Note: the PDK is modified. The flow below ran on ASAP7 with modified .lib files, in which the cells' delays, pin capacitances and power were randomly rescaled. The results are therefore not those of the original ASAP7. The other PDK files (.lef, .gds, wire RC) are unchanged.

## config.mk

```make
export PLATFORM = asap7
export DESIGN_NAME = debug_capture_ctrl
export DESIGN_NICKNAME = d
export VERILOG_FILES = /design/src/rtl/debug_capture_ctrl.sv
export SDC_FILE = /design/constraint.sdc
export NUM_CORES = 1
export LEC_CHECK = 0
export ABC_CLOCK_PERIOD_IN_PS = 750
export BUFFER_PORTS_ARGS = -buffer_cell BUFx2_ASAP7_75t_R
export CORE_MARGIN = 2
export CORE_UTILIZATION = 52
export CORNER = TC
export CTS_BUF_LIST = BUFx16f_ASAP7_75t_R
export CTS_CLUSTER_DIAMETER = 50
export DETAILED_ROUTE_END_ITERATION = 12
export HOLD_SLACK_MARGIN = 8.0
export PLACE_DENSITY = 0.83
export SYNTH_ARGS = -nofsm -noshare
export SYNTH_HDL_FRONTEND = slang
export SYNTH_SLANG_ARGS = --single-unit
export TC_NLDM_LIB_FILES = /design/modified/asap7sc7p5t_AO_RVT_TT_nldm_211120.lib /design/modified/asap7sc7p5t_INVBUF_RVT_TT_nldm_220122.lib /design/modified/asap7sc7p5t_OA_RVT_TT_nldm_211120.lib /design/modified/asap7sc7p5t_SIMPLE_RVT_TT_nldm_211120.lib /design/modified/asap7sc7p5t_SEQ_RVT_TT_nldm_220123.lib
```

## constraint.sdc

```tcl
# times in ps, capacitances in fF
create_clock -name clk -period 750 [get_ports clk]
set_input_delay 0 -clock clk [delete_from_list [all_inputs] [get_ports clk]]
set_output_delay 0 -clock clk [all_outputs]
set_load 2 [all_outputs]
```

## src/rtl/debug_capture_ctrl.sv

```systemverilog
// Logic-analyser style capture controller: records samples into an external ring buffer,
// stops POST_TRIGGER samples after a trigger, then streams the buffer out byte-wise, oldest first.
module debug_capture_ctrl #(
    parameter int CAPTURE_WIDTH_BITS = 88,
    parameter int CAPTURE_SIZE       = 128,
    parameter int POST_TRIGGER       = 64
) (
    input  logic                            clk,
    input  logic                            reset,
    input  logic [CAPTURE_WIDTH_BITS-1:0]   capture_data,
    input  logic                            capture_enable,
    input  logic                            trigger,
    input  logic                            rearm,
    output logic                            buf_we,
    output logic [$clog2(CAPTURE_SIZE)-1:0] buf_waddr,
    output logic [CAPTURE_WIDTH_BITS-1:0]   buf_wdata,
    output logic [$clog2(CAPTURE_SIZE)-1:0] buf_raddr,
    input  logic [CAPTURE_WIDTH_BITS-1:0]   buf_rdata,
    output logic [7:0]                      tx_byte,
    output logic                            tx_valid,
    input  logic                            tx_ready,
    output logic                            triggered,
    output logic                            dump_active,
    output logic                            done
);
    localparam int BYTES = (CAPTURE_WIDTH_BITS + 7) / 8;
    localparam int SW    = BYTES * 8;
    localparam int AW    = $clog2(CAPTURE_SIZE);
    localparam int CW    = $clog2(CAPTURE_SIZE + 1);
    localparam int BW    = (BYTES > 1) ? $clog2(BYTES) : 1;

    typedef enum logic [2:0] {
        S_CAPTURE, S_POST, S_READ, S_LOAD, S_SEND, S_DONE
    } state_t;

    state_t          state, next_state;
    logic [AW-1:0]   wr_ptr, rd_ptr;
    logic            wrapped;
    logic [CW-1:0]   post_cnt, remaining;
    logic [SW-1:0]   shreg;
    logic [BW-1:0]   byte_idx;
    logic            last_byte, wrap_nxt;

    assign buf_we      = capture_enable && (state == S_CAPTURE || state == S_POST);
    assign buf_waddr   = wr_ptr;
    assign buf_wdata   = capture_data;
    assign buf_raddr   = rd_ptr;
    assign tx_valid    = (state == S_SEND);
    assign tx_byte     = shreg[7:0];
    assign triggered   = (state == S_POST) || (state == S_READ) || (state == S_LOAD) || (state == S_SEND);
    assign dump_active = (state == S_READ) || (state == S_LOAD) || (state == S_SEND);
    assign done        = (state == S_DONE);
    assign last_byte   = (byte_idx == BW'(BYTES - 1));
    assign wrap_nxt    = wrapped || (wr_ptr == AW'(CAPTURE_SIZE - 1));

    always_ff @(posedge clk) begin
        if (reset) state <= S_CAPTURE;
        else       state <= next_state;
    end

    always_comb begin
        next_state = state;
        case (state)
            S_CAPTURE: if (trigger) next_state = S_POST;
            S_POST:    if (buf_we && post_cnt == CW'(1)) next_state = S_READ;
            S_READ:    next_state = S_LOAD;
            S_LOAD:    next_state = S_SEND;
            S_SEND:    if (tx_ready && last_byte) next_state = (remaining != '0) ? S_READ : S_DONE;
            S_DONE:    if (rearm) next_state = S_CAPTURE;
            default:   next_state = S_CAPTURE;
        endcase
    end

    always_ff @(posedge clk) begin
        if (reset) begin
            wr_ptr    <= '0;
            rd_ptr    <= '0;
            wrapped   <= 1'b0;
            post_cnt  <= '0;
            remaining <= '0;
            shreg     <= '0;
            byte_idx  <= '0;
        end else begin
            if (buf_we) begin
                wr_ptr <= wr_ptr + AW'(1);
                if (wr_ptr == AW'(CAPTURE_SIZE - 1)) wrapped <= 1'b1;
            end
            case (state)
                S_CAPTURE: if (trigger) post_cnt <= CW'(POST_TRIGGER);
                S_POST: if (buf_we) begin
                    post_cnt <= post_cnt - CW'(1);
                    // Final post-trigger write: oldest sample is the next write slot once wrapped.
                    if (post_cnt == CW'(1)) begin
                        if (wrap_nxt) begin
                            rd_ptr    <= wr_ptr + AW'(1);
                            remaining <= CW'(CAPTURE_SIZE);
                        end else begin
                            rd_ptr    <= '0;
                            remaining <= CW'(wr_ptr) + CW'(1);
                        end
                    end
                end
                S_LOAD: begin
                    shreg     <= SW'(buf_rdata);
                    byte_idx  <= '0;
                    rd_ptr    <= rd_ptr + AW'(1);
                    remaining <= remaining - CW'(1);
                end
                S_SEND: if (tx_ready) begin
                    shreg    <= shreg >> 8;
                    byte_idx <= byte_idx + BW'(1);
                end
                S_DONE: if (rearm) begin
                    wr_ptr    <= '0;
                    rd_ptr    <= '0;
                    wrapped   <= 1'b0;
                    post_cnt  <= '0;
                    remaining <= '0;
                    byte_idx  <= '0;
                end
                default: ;
            endcase
        end
    end
endmodule

```

## asap7_excerpts/config.mk

```make
# Some lines of asap7/config.mk
# The design's config.mk overrides what is set with ?=.
export DONT_USE_CELLS          = *x1p*_ASAP7* *xp*_ASAP7*
export DONT_USE_CELLS          += SDF* ICG*
export PLACE_DENSITY ?= 0.60
export MIN_ROUTING_LAYER       ?= M2
export MIN_CLK_ROUTING_LAYER   ?= M4
export MAX_ROUTING_LAYER       ?= M7
```

## asap7_excerpts/tech.lef

```lef
# Some lines of asap7/lef/asap7_tech_1x_201209.lef
LAYER M2
  TYPE ROUTING ;
  DIRECTION HORIZONTAL ;
  WIDTH 0.018 ;
  PITCH 0.045 0.036 ;
END M2
LAYER M3
  TYPE ROUTING ;
  DIRECTION VERTICAL ;
  PITCH 0.036 ;
  WIDTH 0.018 ;
END M3
LAYER M4
  TYPE ROUTING ;
  DIRECTION HORIZONTAL ;
  PITCH 0.048 ;
  WIDTH 0.024 ;
END M4
LAYER M5
  TYPE ROUTING ;
  DIRECTION VERTICAL ;
  PITCH 0.048 ;
  WIDTH 0.024 ;
END M5
LAYER M6
  TYPE ROUTING ;
  DIRECTION HORIZONTAL ;
  PITCH 0.064 ;
  WIDTH 0.032 ;
END M6
LAYER M7
  TYPE ROUTING ;
  DIRECTION VERTICAL ;
  PITCH 0.064 ;
  WIDTH 0.032 ;
  TYPE ROUTING ;
  DIRECTION VERTICAL ;
END M7
# Some lines of asap7/lef/asap7sc7p5t_28_R_1x_220121a.lef
SITE asap7sc7p5t
  CLASS CORE ;
  SIZE 0.054 BY 0.270 ;
END asap7sc7p5t
```

## asap7_excerpts/setRC.tcl

```tcl
# Some lines of asap7/setRC.tcl
# kohm/um and fF/um, for estimates until the routed wires are extracted.
set_layer_rc -layer M2 -resistance 4.62311E-02 -capacitance 1.84542E-01
set_layer_rc -layer M3 -resistance 3.63251E-02 -capacitance 1.53955E-01
set_layer_rc -layer M4 -resistance 2.03083E-02 -capacitance 1.89434E-01
set_layer_rc -layer M5 -resistance 1.93005E-02 -capacitance 1.71593E-01
set_layer_rc -layer M6 -resistance 1.18619E-02 -capacitance 1.76146E-01
set_layer_rc -layer M7 -resistance 1.25311E-02 -capacitance 1.47030E-01
set_wire_rc -signal -resistance 3.23151E-02 -capacitance 1.73323E-01
set_wire_rc -clock -resistance 5.13971E-02 -capacitance 1.44549E-01
```

## asap7_excerpts/modified/cells.lib

```liberty
/* Modified .lib (not the original ASAP7 values) */
/* Excerpt of the modified library that the flow read. Cells: for some kinds of gate, the type with
   the most instances after synthesis. Some cells of the worst setup path after synthesis are
   included. Some of that path's arcs have their delay table, with only the index points near the
   path's slews and loads. Of an arc's conditions, only those that set its delay on the path are
   kept. The other tables are samples, cut to their first index points. Units and nominal
   conditions, the same in each file, are given once. Everything else is left out. */
/* /design/modified/asap7sc7p5t_AO_RVT_TT_nldm_211120.lib (modified) */
library (asap7sc7p5t_AO_RVT_TT_nldm_211120) {
  delay_model : table_lookup;
  capacitive_load_unit (1,ff);
  leakage_power_unit : "1pW";
  time_unit : "1ps";
  voltage_unit : "1V";
  nom_voltage : 0.7;
  lu_table_template (delay_template_7x7_x1) {
    variable_1 : input_net_transition;
    variable_2 : total_output_net_capacitance;
  }
  power_lut_template (power_template_7x7_x1) {
    variable_1 : input_transition_time;
    variable_2 : total_output_net_capacitance;
  }
  cell (AOI211x1_ASAP7_75t_R) {
    area : 0.17496;
    leakage_power () {
      value : 188.725;
    }
    pin (Y) {
      direction : output;
      function : "(!A1 * !B * !C) + (!A2 * !B * !C)";
      timing () {
        related_pin : "A1";
        timing_sense : negative_unate;
        timing_type : combinational;
        cell_rise (delay_template_7x7_x1) {
          index_1 ("5, 10");
          index_2 ("0.72, 1.44");
          values ( \
            "15.9421, 20.9777", \
            "17.5057, 22.5548" \
          );
        }
      }
      internal_power () {
        related_pin : "C";
        when : "(!A1 * !A2 * !B)";
        rise_power (power_template_7x7_x1) {
          index_1 ("5, 10, 20");
          index_2 ("0.72, 1.44, 2.88");
          values ( \
            "0.171809, 0.174064, 0.176036", \
            "0.167607, 0.169783, 0.17307", \
            "0.16413, 0.166476, 0.16772" \
          );
        }
      }
    }
    pin (A1) {
      direction : input;
      capacitance : 0.648868;
    }
    pin (A2) {
      direction : input;
      capacitance : 0.714996;
    }
    pin (B) {
      direction : input;
      capacitance : 0.695731;
    }
    pin (C) {
      direction : input;
      capacitance : 0.76171;
    }
  }
}
/* /design/modified/asap7sc7p5t_INVBUF_RVT_TT_nldm_220122.lib (modified) */
library (asap7sc7p5t_INVBUF_RVT_TT_nldm_211120) {
  lu_table_template (delay_template_7x7_x1) {
    variable_1 : input_net_transition;
    variable_2 : total_output_net_capacitance;
  }
  power_lut_template (power_template_7x7_x1) {
    variable_1 : input_transition_time;
    variable_2 : total_output_net_capacitance;
  }
  cell (BUFx2_ASAP7_75t_R) {
    area : 0.0729;
    leakage_power () {
      value : 160.983;
    }
    pin (Y) {
      direction : output;
      function : "A";
      internal_power () {
        related_pin : "A";
        rise_power (power_template_7x7_x1) {
          index_1 ("5, 10, 20");
          index_2 ("1.44, 2.88, 5.76");
          values ( \
            "0.144248, 0.151146, 0.157375", \
            "0.141223, 0.147548, 0.154602", \
            "0.134926, 0.138964, 0.143493" \
          );
        }
      }
    }
    pin (A) {
      direction : input;
      capacitance : 0.443452;
    }
  }
  cell (BUFx3_ASAP7_75t_R) {
    area : 0.08748;
    pin (Y) {
      direction : output;
      function : "A";
      timing () {
        related_pin : "A";
        timing_sense : positive_unate;
        timing_type : combinational;
        cell_rise (delay_template_7x7_x1) {
          index_1 ("20, 40, 80");
          index_2 ("5.76, 11.52");
          values ( \
            "30.7355, 39.6278", \
            "36.8556, 45.8599", \
            "45.0962, 54.1075" \
          );
        }
      }
    }
    pin (A) {
      direction : input;
      capacitance : 0.52256;
    }
  }
  cell (INVx1_ASAP7_75t_R) {
    area : 0.04374;
    leakage_power () {
      value : 82.3657;
    }
    pin (Y) {
      direction : output;
      function : "!A";
      timing () {
        related_pin : "A";
        timing_sense : negative_unate;
        timing_type : combinational;
        cell_rise (delay_template_7x7_x1) {
          index_1 ("5, 10, 20");
          index_2 ("0.72, 1.44");
          values ( \
            "7.94322, 11.3174", \
            "10.0043, 13.3583", \
            "13.3322, 17.5589" \
          );
        }
      }
    }
    pin (A) {
      direction : input;
      capacitance : 0.539337;
    }
  }
}
/* /design/modified/asap7sc7p5t_OA_RVT_TT_nldm_211120.lib (modified) */
library (asap7sc7p5t_OA_RVT_TT_nldm_211120) {
  lu_table_template (delay_template_7x7_x1) {
    variable_1 : input_net_transition;
    variable_2 : total_output_net_capacitance;
  }
  cell (OA211x2_ASAP7_75t_R) {
    area : 0.11664;
    leakage_power () {
      value : 255.098;
    }
    pin (Y) {
      direction : output;
      function : "(A1 * B * C) + (A2 * B * C)";
    }
    pin (A1) {
      direction : input;
      capacitance : 0.434402;
    }
    pin (A2) {
      direction : input;
      capacitance : 0.460048;
    }
    pin (B) {
      direction : input;
      capacitance : 0.350493;
    }
    pin (C) {
      direction : input;
      capacitance : 0.359964;
    }
  }
  cell (OA21x2_ASAP7_75t_R) {
    area : 0.10206;
    pin (Y) {
      direction : output;
      function : "(A1 * B) + (A2 * B)";
      timing () {
        related_pin : "A2";
        timing_sense : positive_unate;
        timing_type : combinational;
        cell_rise (delay_template_7x7_x1) {
          index_1 ("20, 40");
          index_2 ("1.44, 2.88");
          values ( \
            "42.3877, 48.6532", \
            "51.4739, 57.8252" \
          );
        }
      }
      timing () {
        related_pin : "B";
        timing_sense : positive_unate;
        timing_type : combinational;
        when : "(A1 * !A2)";
        cell_rise (delay_template_7x7_x1) {
          index_1 ("5, 10, 20");
          index_2 ("1.44, 2.88");
          values ( \
            "36.8298, 43.0451", \
            "38.7747, 44.9871", \
            "42.6428, 48.8452" \
          );
        }
      }
    }
    pin (A1) {
      direction : input;
      capacitance : 0.493669;
    }
    pin (A2) {
      direction : input;
      capacitance : 0.520553;
    }
    pin (B) {
      direction : input;
      capacitance : 0.509662;
    }
  }
}
/* /design/modified/asap7sc7p5t_SIMPLE_RVT_TT_nldm_211120.lib (modified) */
library (asap7sc7p5t_SIMPLE_RVT_TT_nldm_211120) {
  lu_table_template (delay_template_7x7_x1) {
    variable_1 : input_net_transition;
    variable_2 : total_output_net_capacitance;
  }
  cell (AND2x2_ASAP7_75t_R) {
    area : 0.08748;
    leakage_power () {
      value : 217.19;
    }
    pin (Y) {
      direction : output;
      function : "(A * B)";
    }
    pin (A) {
      direction : input;
      capacitance : 0.521992;
    }
    pin (B) {
      direction : input;
      capacitance : 0.568428;
    }
  }
  cell (AND5x2_ASAP7_75t_R) {
    area : 0.2916;
    pin (Y) {
      direction : output;
      function : "(A * B * C * D * E)";
      timing () {
        related_pin : "D";
        timing_sense : positive_unate;
        timing_type : combinational;
        cell_rise (delay_template_7x7_x1) {
          index_1 ("10, 20, 40");
          index_2 ("5.76, 11.52");
          values ( \
            "79.9584, 100.697", \
            "83.4455, 104.173", \
            "89.0652, 109.804" \
          );
        }
      }
      timing () {
        related_pin : "E";
        timing_sense : positive_unate;
        timing_type : combinational;
        cell_rise (delay_template_7x7_x1) {
          index_1 ("20, 40, 80, 160");
          index_2 ("5.76, 11.52, 23.04");
          values ( \
            "83.2799, 104.018, 141.565", \
            "88.0577, 108.784, 146.324", \
            "95.028, 115.972, 153.701", \
            "104.284, 125.531, 163.505" \
          );
        }
      }
    }
    pin (A) {
      direction : input;
      capacitance : 1.07721;
    }
    pin (B) {
      direction : input;
      capacitance : 1.02489;
    }
    pin (C) {
      direction : input;
      capacitance : 1.05604;
    }
    pin (D) {
      direction : input;
      capacitance : 1.02343;
    }
    pin (E) {
      direction : input;
      capacitance : 1.00973;
    }
  }
  cell (NAND2x1_ASAP7_75t_R) {
    area : 0.08748;
    leakage_power () {
      value : 120.431;
    }
    pin (Y) {
      direction : output;
      function : "(!A) + (!B)";
      timing () {
        related_pin : "A";
        timing_sense : negative_unate;
        timing_type : combinational;
        cell_rise (delay_template_7x7_x1) {
          index_1 ("5, 10");
          index_2 ("0.72, 1.44, 2.88");
          values ( \
            "16.0845, 20.679, 29.6403", \
            "18.7434, 23.4887, 32.4201" \
          );
        }
      }
    }
    pin (A) {
      direction : input;
      capacitance : 0.980281;
    }
    pin (B) {
      direction : input;
      capacitance : 0.980428;
    }
  }
  cell (NOR2x1_ASAP7_75t_R) {
    area : 0.08748;
    leakage_power () {
      value : 157.561;
    }
    pin (Y) {
      direction : output;
      function : "(!A * !B)";
      timing () {
        related_pin : "A";
        timing_sense : negative_unate;
        timing_type : combinational;
        cell_rise (delay_template_7x7_x1) {
          index_1 ("5, 10, 20");
          index_2 ("0.72, 1.44, 2.88");
          values ( \
            "14.6239, 19.0447, 27.7537", \
            "16.9931, 21.4488, 30.2031", \
            "20.7547, 25.7128, 34.514" \
          );
        }
      }
    }
    pin (A) {
      direction : input;
      capacitance : 1.11151;
    }
    pin (B) {
      direction : input;
      capacitance : 1.12907;
    }
  }
  cell (OR3x1_ASAP7_75t_R) {
    area : 0.08748;
    leakage_power () {
      value : 147.192;
    }
    pin (Y) {
      direction : output;
      function : "(A) + (B) + (C)";
      timing () {
        related_pin : "A";
        timing_sense : positive_unate;
        timing_type : combinational;
        cell_rise (delay_template_7x7_x1) {
          index_1 ("5, 10, 20");
          index_2 ("0.72, 1.44");
          values ( \
            "19.5579, 24.0565", \
            "22.0212, 26.5113", \
            "26.2474, 30.7484" \
          );
        }
      }
    }
    pin (A) {
      direction : input;
      capacitance : 0.579679;
    }
    pin (B) {
      direction : input;
      capacitance : 0.542001;
    }
    pin (C) {
      direction : input;
      capacitance : 0.542281;
    }
  }
  cell (XNOR2x2_ASAP7_75t_R) {
    area : 0.16038;
    leakage_power () {
      value : 603.169;
    }
    pin (Y) {
      direction : output;
      function : "(A * B) + (!A * !B)";
      timing () {
        related_pin : "A";
        timing_sense : positive_unate;
        timing_type : combinational;
        when : "B";
        cell_rise (delay_template_7x7_x1) {
          index_1 ("5, 10, 20");
          index_2 ("1.44, 2.88, 5.76");
          values ( \
            "39.1022, 45.7012, 57.0339", \
            "41.1639, 47.7621, 59.097", \
            "45.1782, 51.7545, 63.0473" \
          );
        }
      }
    }
    pin (A) {
      direction : input;
      capacitance : 0.962928;
    }
    pin (B) {
      direction : input;
      capacitance : 0.930945;
    }
  }
}
/* /design/modified/asap7sc7p5t_SEQ_RVT_TT_nldm_220123.lib (modified) */
library (asap7sc7p5t_SEQ_RVT_TT_nldm_220123) {
  lu_table_template (delay_template_7x7) {
    variable_1 : input_net_transition;
    variable_2 : total_output_net_capacitance;
  }
  power_lut_template (passive_power_template_7x1) {
    variable_1 : input_transition_time;
  }
  cell (DFFHQNx1_ASAP7_75t_R) {
    area : 0.2916;
    leakage_power () {
      value : 282.577;
    }
    pin (QN) {
      direction : output;
      function : "IQN";
      timing () {
        related_pin : "CLK";
        timing_sense : non_unate;
        timing_type : rising_edge;
        cell_rise (delay_template_7x7) {
          index_1 ("5, 10, 20");
          index_2 ("2.88, 5.76");
          values ( \
            "100.287, 122.644", \
            "103.199, 125.552", \
            "108.673, 131.029" \
          );
        }
      }
    }
    pin (CLK) {
      direction : input;
      capacitance : 0.379789;
      internal_power () {
        when : "(!D * !QN)";
        fall_power (passive_power_template_7x1) {
          index_1 ("5, 10");
          values ( \
            "0.677128, 0.673078" \
          );
        }
      }
    }
    pin (D) {
      direction : input;
      capacitance : 0.447058;
    }
    ff (IQN,IQNN) {
      clocked_on : "CLK";
      next_state : "!D";
    }
  }
}
```

# results with the modified .lib
* Word level (Yosys, flattened, before mapping)
Cells that the tools add are included.
Storage, ports and cells: bits in registers 126, latch bits 0, bits in writable memories 0, ROM bits 0, bits of input ports 182, word-level logic and storage cells 81, memories kept 0
Operators by class: $add $sub $neg 6, multipliers 0, div/mod/pow operators 0, order comparisons 0, equal/unequal tests 15, shifts and indexed selects 0, muxes and demuxes 31, bitwise logic cells 0, reductions and logical operators 21
Operators by type and width (number):
- case mux 88 bit (2 select lines) | 1
- 2-to-1 mux 88 bit | 1
- 2-to-1 mux 7 bit | 7
- 2-to-1 mux 8 bit | 6
- case mux 8 bit (3 select lines) | 2
- case mux 7 bit (3 select lines) | 1
- case mux 3 bit (6 select lines) | 1
- subtractor 8 x 1 -> 8 bit, second input constant | 2
- 2-to-1 mux 3 bit | 5
- adder 7 x 1 -> 7 bit, second input constant | 2
- case mux 4 bit (3 select lines) | 1
- AND reduction 4 bit | 3
- nonzero test 3 bit | 3
- adder 7 x 1 -> 8 bit, second input constant | 1
- equality test 8 x 1 -> 1 bit, second input constant | 1
- 2-to-1 mux 4 bit | 2
- inequality test 2 x 1 -> 1 bit, second input constant | 4
- nonzero test 8 bit | 1
- equality test 7 bit, second input constant | 1
- logical OR 1 bit | 7
- equality test 3 x 2 -> 1 bit, second input constant | 2
- equality test 3 bit, second input constant | 2
- inequality test 2 bit, second input constant | 3
- adder 4 x 1 -> 4 bit, second input constant | 1
- other kinds (8) | 13

* Longest topological paths before layout
word-level depth 6, mapped depth 9, mapped depth without buffers 6

* Worst setup path after synthesis
OpenSTA, ideal clock, no wires.
path kind reg2reg, from register post_cnt[6], to register rd_ptr[0] (netlist: buf_raddr[0]), arrival time 425.6 ps, slack 289.8 ps, stages on the path, launching flop included 7, path buffers 1, clock period less this slack 460.2 ps, path through DFFHQNx1 > AND5x2 > AND5x2 > OA31x2 > BUFx3 > OA21x2 > OA21x2
Between the ends: cells in the longest elaborated chain, start to end 3
RTL lines:
- start: declaration | line 39 | logic [CW-1:0] post_cnt, remaining;
- start signal: assignment | line 89 | S_CAPTURE: if (trigger) post_cnt <= CW'(POST_TRIGGER);
- start signal: assignment | line 91 | post_cnt <= post_cnt - CW'(1);
- equality test 8 x 1 -> 1 bit | line 93 | if (post_cnt == CW'(1)) begin
- inequality test 2 x 1 -> 1 bit (no line)
- AND reduction 4 bit (no line)
- end signal: assignment | line 95 | rd_ptr <= wr_ptr + AW'(1);
- end signal: assignment | line 106 | rd_ptr <= rd_ptr + AW'(1);
- end: declaration | line 37 | logic [AW-1:0] wr_ptr, rd_ptr;
Every way passes these cells. A chain may end at the register's enable or synchronous reset.

* Worst setup path after layout
from register state[0], to register shreg[33]
Between the ends: cells in the longest elaborated chain, start to end 3, elaborated cells on any way between the ends 6, those cells by class eq/ne (3); mux (1); reduce/logical (2)
RTL lines:
- start: declaration | line 36 | state_t state, next_state;
- start signal: assignment | line 58 | else state <= next_state;
- equality test 3 bit / equality test 3 x 2 -> 1 bit (equally long branches) | line 88 | case (state)
- inequality test 2 x 1 -> 1 bit (no line) / nonzero test 2 bit (equally long branches)
- AND reduction 2 bit (no line)
- end signal: assignment | line 104 | shreg <= SW'(buf_rdata);
- end signal: assignment | line 110 | shreg <= shreg >> 8;
- end: declaration | line 40 | logic [SW-1:0] shreg;
Parallel ways exist; a longest one is shown, timed or not.

* Use of the excerpt's cells after synthesis
Cells by type:
- BUFx2 | number 173, area 12.612 µm²
- DFFHQNx1 | number 126, area 36.742 µm²
- NAND2x1 | number 95, area 8.311 µm²
- OA211x2 | number 90, area 10.498 µm²
- AOI211x1 | number 81, area 14.172 µm²
- INVx1 | number 52, area 2.274 µm²
- AND2x2 | number 28, area 2.449 µm²
- NOR2x1 | number 13, area 1.137 µm²
- OR3x1 | number 13, area 1.137 µm²
- OA21x2 | number 12, area 1.225 µm²
- XNOR2x2 | number 10, area 1.604 µm²
- AND5x2 | number 2, area 0.583 µm²
- BUFx3 | number 2, area 0.175 µm²
- types not in the excerpt (17) | number 101, area 10.891 µm²
- total | number 798, area 103.810 µm²

* Cell delays on the worst setup path before layout
OpenSTA, ideal clock, no wires.
Launch: path kind reg2reg, clock arrival at the launching flip-flop 0.0 ps
Arcs:
- DFFHQNx1 | pins CLK to QN, edges rise to rise, slew at the input 0.0 ps, fanout 4, output load 3.10 fF, arc delay 99.1 ps
- AND5x2 | pins E to Y, edges rise to rise, slew at the input 65.4 ps, fanout 3, output load 2.23 fF, arc delay 79.7 ps
- AND5x2 | pins D to Y, edges rise to rise, slew at the input 33.4 ps, fanout 2, output load 1.31 fF, arc delay 71.2 ps
- OA31x2 | pins A2 to Y, edges rise to rise, slew at the input 26.7 ps, fanout 3, output load 2.20 fF, arc delay 58.5 ps
- BUFx3 | pins A to Y, edges rise to rise, slew at the input 28.8 ps, fanout 10, output load 8.02 fF, arc delay 36.9 ps
- OA21x2 | pins A2 to Y, edges rise to rise, slew at the input 31.7 ps, fanout 1, output load 0.51 fF, arc delay 43.6 ps
- OA21x2 | pins B to Y, edges rise to rise, slew at the input 15.4 ps, fanout 1, output load 0.45 fF, arc delay 36.6 ps
At the end point: arrival time 425.6 ps, data required time 715.4 ps, slack 289.8 ps

# results with the modified .lib
==> run summary <==
DR vias = 7560
Tot GR Track Use = 8.97%
GR peak layer = M2
Post-synth top flop = DFFHQNx1
Crit Reg-Reg Startpoint = state[0]
Post-Syn Area = 104 um^2
sequential share of the synthesized area = 35.4%
Synth Warn # = 1
Pwr Density = 7340 nW/um^2
Setup WS post-layout = 72.1 ps
Core Util, Final = 63.0%
fin crit share = 90.4%
crit end category = flop
post-synth top area share = 35.4%
CTS H-tree depth = 4
drt drc = 0
dpl cells = 851
Routed Antenna Nets = 0
crit path kind = flop to flop
postcts setup bufs = 0
fmax = 1480 MHz
vias per cell = 7.26
Initial Utilization = 53.7%
Core Region = 193 um^2
Antenna Cells = 0
Layout Nets = 1108
grt M4 use = 3.55%
placed wire-length estimate = 1.44 mm
setup TNS = 0 ps
worst r2r path cells = 7
largest net degree at the start of global routing = 101
top-count cell post-synth = BUFx2
Critical Path RT = 776 ps
Synth area leaders = DFFHQNx1 (35%), AOI211x1 (14%), BUFx2 (12%), OA211x2 (10%), NAND2x1 (8.0%)
Detailed Route WL = 2.53 mm
Cell Rows = 51
worst skew pair latency = 66 ps
TritonCTS buffer count = 17
Min-Delay Endpoint = shreg[56]
Pleak = 153 nW
CP Launch Type = flop
Place WS = 109 ps
Worst VDD drop = 2.24 mV
Die W = 18.1 um
Worst-Margin Slew = 251 ps
first-pass GRT wire length = 3.83 mm
M2 usage = 19.0%
syn nets = 980
Async S/R FF share, synth = 0%
worst clock skew = 8.22 ps
IO Pins = 297
post-synthesis average cell area = 0.130 um^2
Hold WS = 8.77 ps
Yosys reg bits = 126
Distinct cells, synth = 30
port bufs = 120
Fin. Hold Viols = 0
Commonest cells post-synth = BUFx2 (173), DFFHQNx1 (126), NAND2x1 (95)
WL per Instance = 2.43 um
fin cells = 1041
R2R setup slack = 72 ps
Mapped Cells = 798
placed inst area = 103 um^2
RSZ-0062 raised after global routing = false
FF-to-FF End = shreg[33]
Die Y = 18.1 um
Pre-antenna DRT Iters = 4
dominant cell type by area after synthesis = DFFHQNx1
Routability Congestion = 0.539
vias in the first global route = 7231
MaxCap Viol Count = 0
maximum fanout along the worst path = 80
Slew headroom = 21.7%
Hold Path Cell Cnt = 4
GR Util M3 = 16.8%
area grow syn2layout = 17.3%
Final Setup Violations = 0
1st-iter DRT viols = 247
CTS clk-pin slew, worst paths = 12 ps
Die ar. = 329 um^2
design area = 122 um^2
status = completed
fin crit period = 678 ps
gr ovfl total = 0
CTS tree = built
clock tree buffer depth = 2
worst hold start = buf_rdata[56]
Total Power = 894 uW
Max Slew Vio Count = 0
share of cells above drive strength 1 = 49.6%
Hold Crit Class = input port to flop
clk sinks = 126
critical path arrival = 703 ps
CTS Root Cell = BUFx16f
[metal layers]
metal,vias up,routed length (um),part of all wire (%)
M1,2971,-,-
M2,3846,886,35
M3,534,1160,46
M4,209,255,10
M5,0,229,9.1
M6,0,0,0
M7,-,0,0
[worst max-delay path by stage]
stage / from / endpoint / slack (ps) / depth (start not counted)
final: state[0] / shreg[33] / 72 / 7
after floorplan: post_cnt[6] / buf_raddr[0] / 290 / 6
after detailed placement: state[0] / shreg[18] / 109 / 7
after CTS: state[0] / shreg[33] / 91 / 7
after global placement: state[0] / shreg[68] / 122 / 7
after global routing: state[0] / shreg[5] / 49 / 7
[state kept, by name, indices dropped and copies added (netlist names)]
name       flops
wrapped        1
buf_waddr      7
shreg         88
buf_raddr      7
remaining      8
post_cnt       8
state          3
byte_idx       4
[layout by cell type (no fill, tap or decap), types with 9 or more instances in the layout]
| cell | count |
|---|---|
| BUFx2 | 277 |
| DFFHQNx1 | 126 |
| NAND2x1 | 95 |
| OA211x2 | 90 |
| AOI211x1 | 81 |
| INVx1 | 59 |
| AND2x2 | 28 |
| AO32x1 | 28 |
| BUFx16f | 19 |
| AO21x1 | 17 |
| OR3x1 | 13 |
| NOR2x1 | 13 |
| OA21x2 | 12 |
| AND3x1 | 10 |
| AOI21x1 | 10 |
| XNOR2x2 | 10 |
| OR2x2 | 9 |
[cell families after synthesis]
logic type / Yosys count / synth area share [%]
AOI/OAI and AO/OA: 249 / 32.0
buffers and inverters: 228 / 14.6
and+or+nand+nor: 183 / 16.2
DFF: 126 / 35.4
xor gates and xnor gates: 12 / 1.85
[report_power, final]
| part | internal, mW | total, mW | switching (mW) |
|---|---|---|---|
| sequential | 0.347 | 0.385 | 0.0383 |
| clock | 0.148 | 0.227 | 0.0789 |
| combinational | 0.130 | 0.283 | 0.153 |
| total | 0.624 | 0.894 | 0.270 |
[timing repair]
| action | in CTS | in global routing |
|---|---|---|
| hold buffers | 148 | 10 |
| gates resized for setup | 0 | 0 |
| hold endpoints to repair | 151 | 10 |
[final cells by class]
class / count / area [um^2]
well taps: 102 / 2.97
multi-input cells: 444 / 52.0
fillers: 902 / 71.5
repair buffers: 284 / 20.9
clock buffers: 19 / 6.09
flip-flops and latches: 126 / 36.7
clock inverters: 13 / 0.773
inverters: 53 / 2.33
[critical path: stages (launching register included)]
cell	delay, ps
DFFHQNx1	126
INVx1	56
BUFx3	49
OR3x1	56
INVx2	40
AO21x2	110
OA211x2	151
AOI211x1	25
No activity file was read; power rests on OpenSTA's default activity.
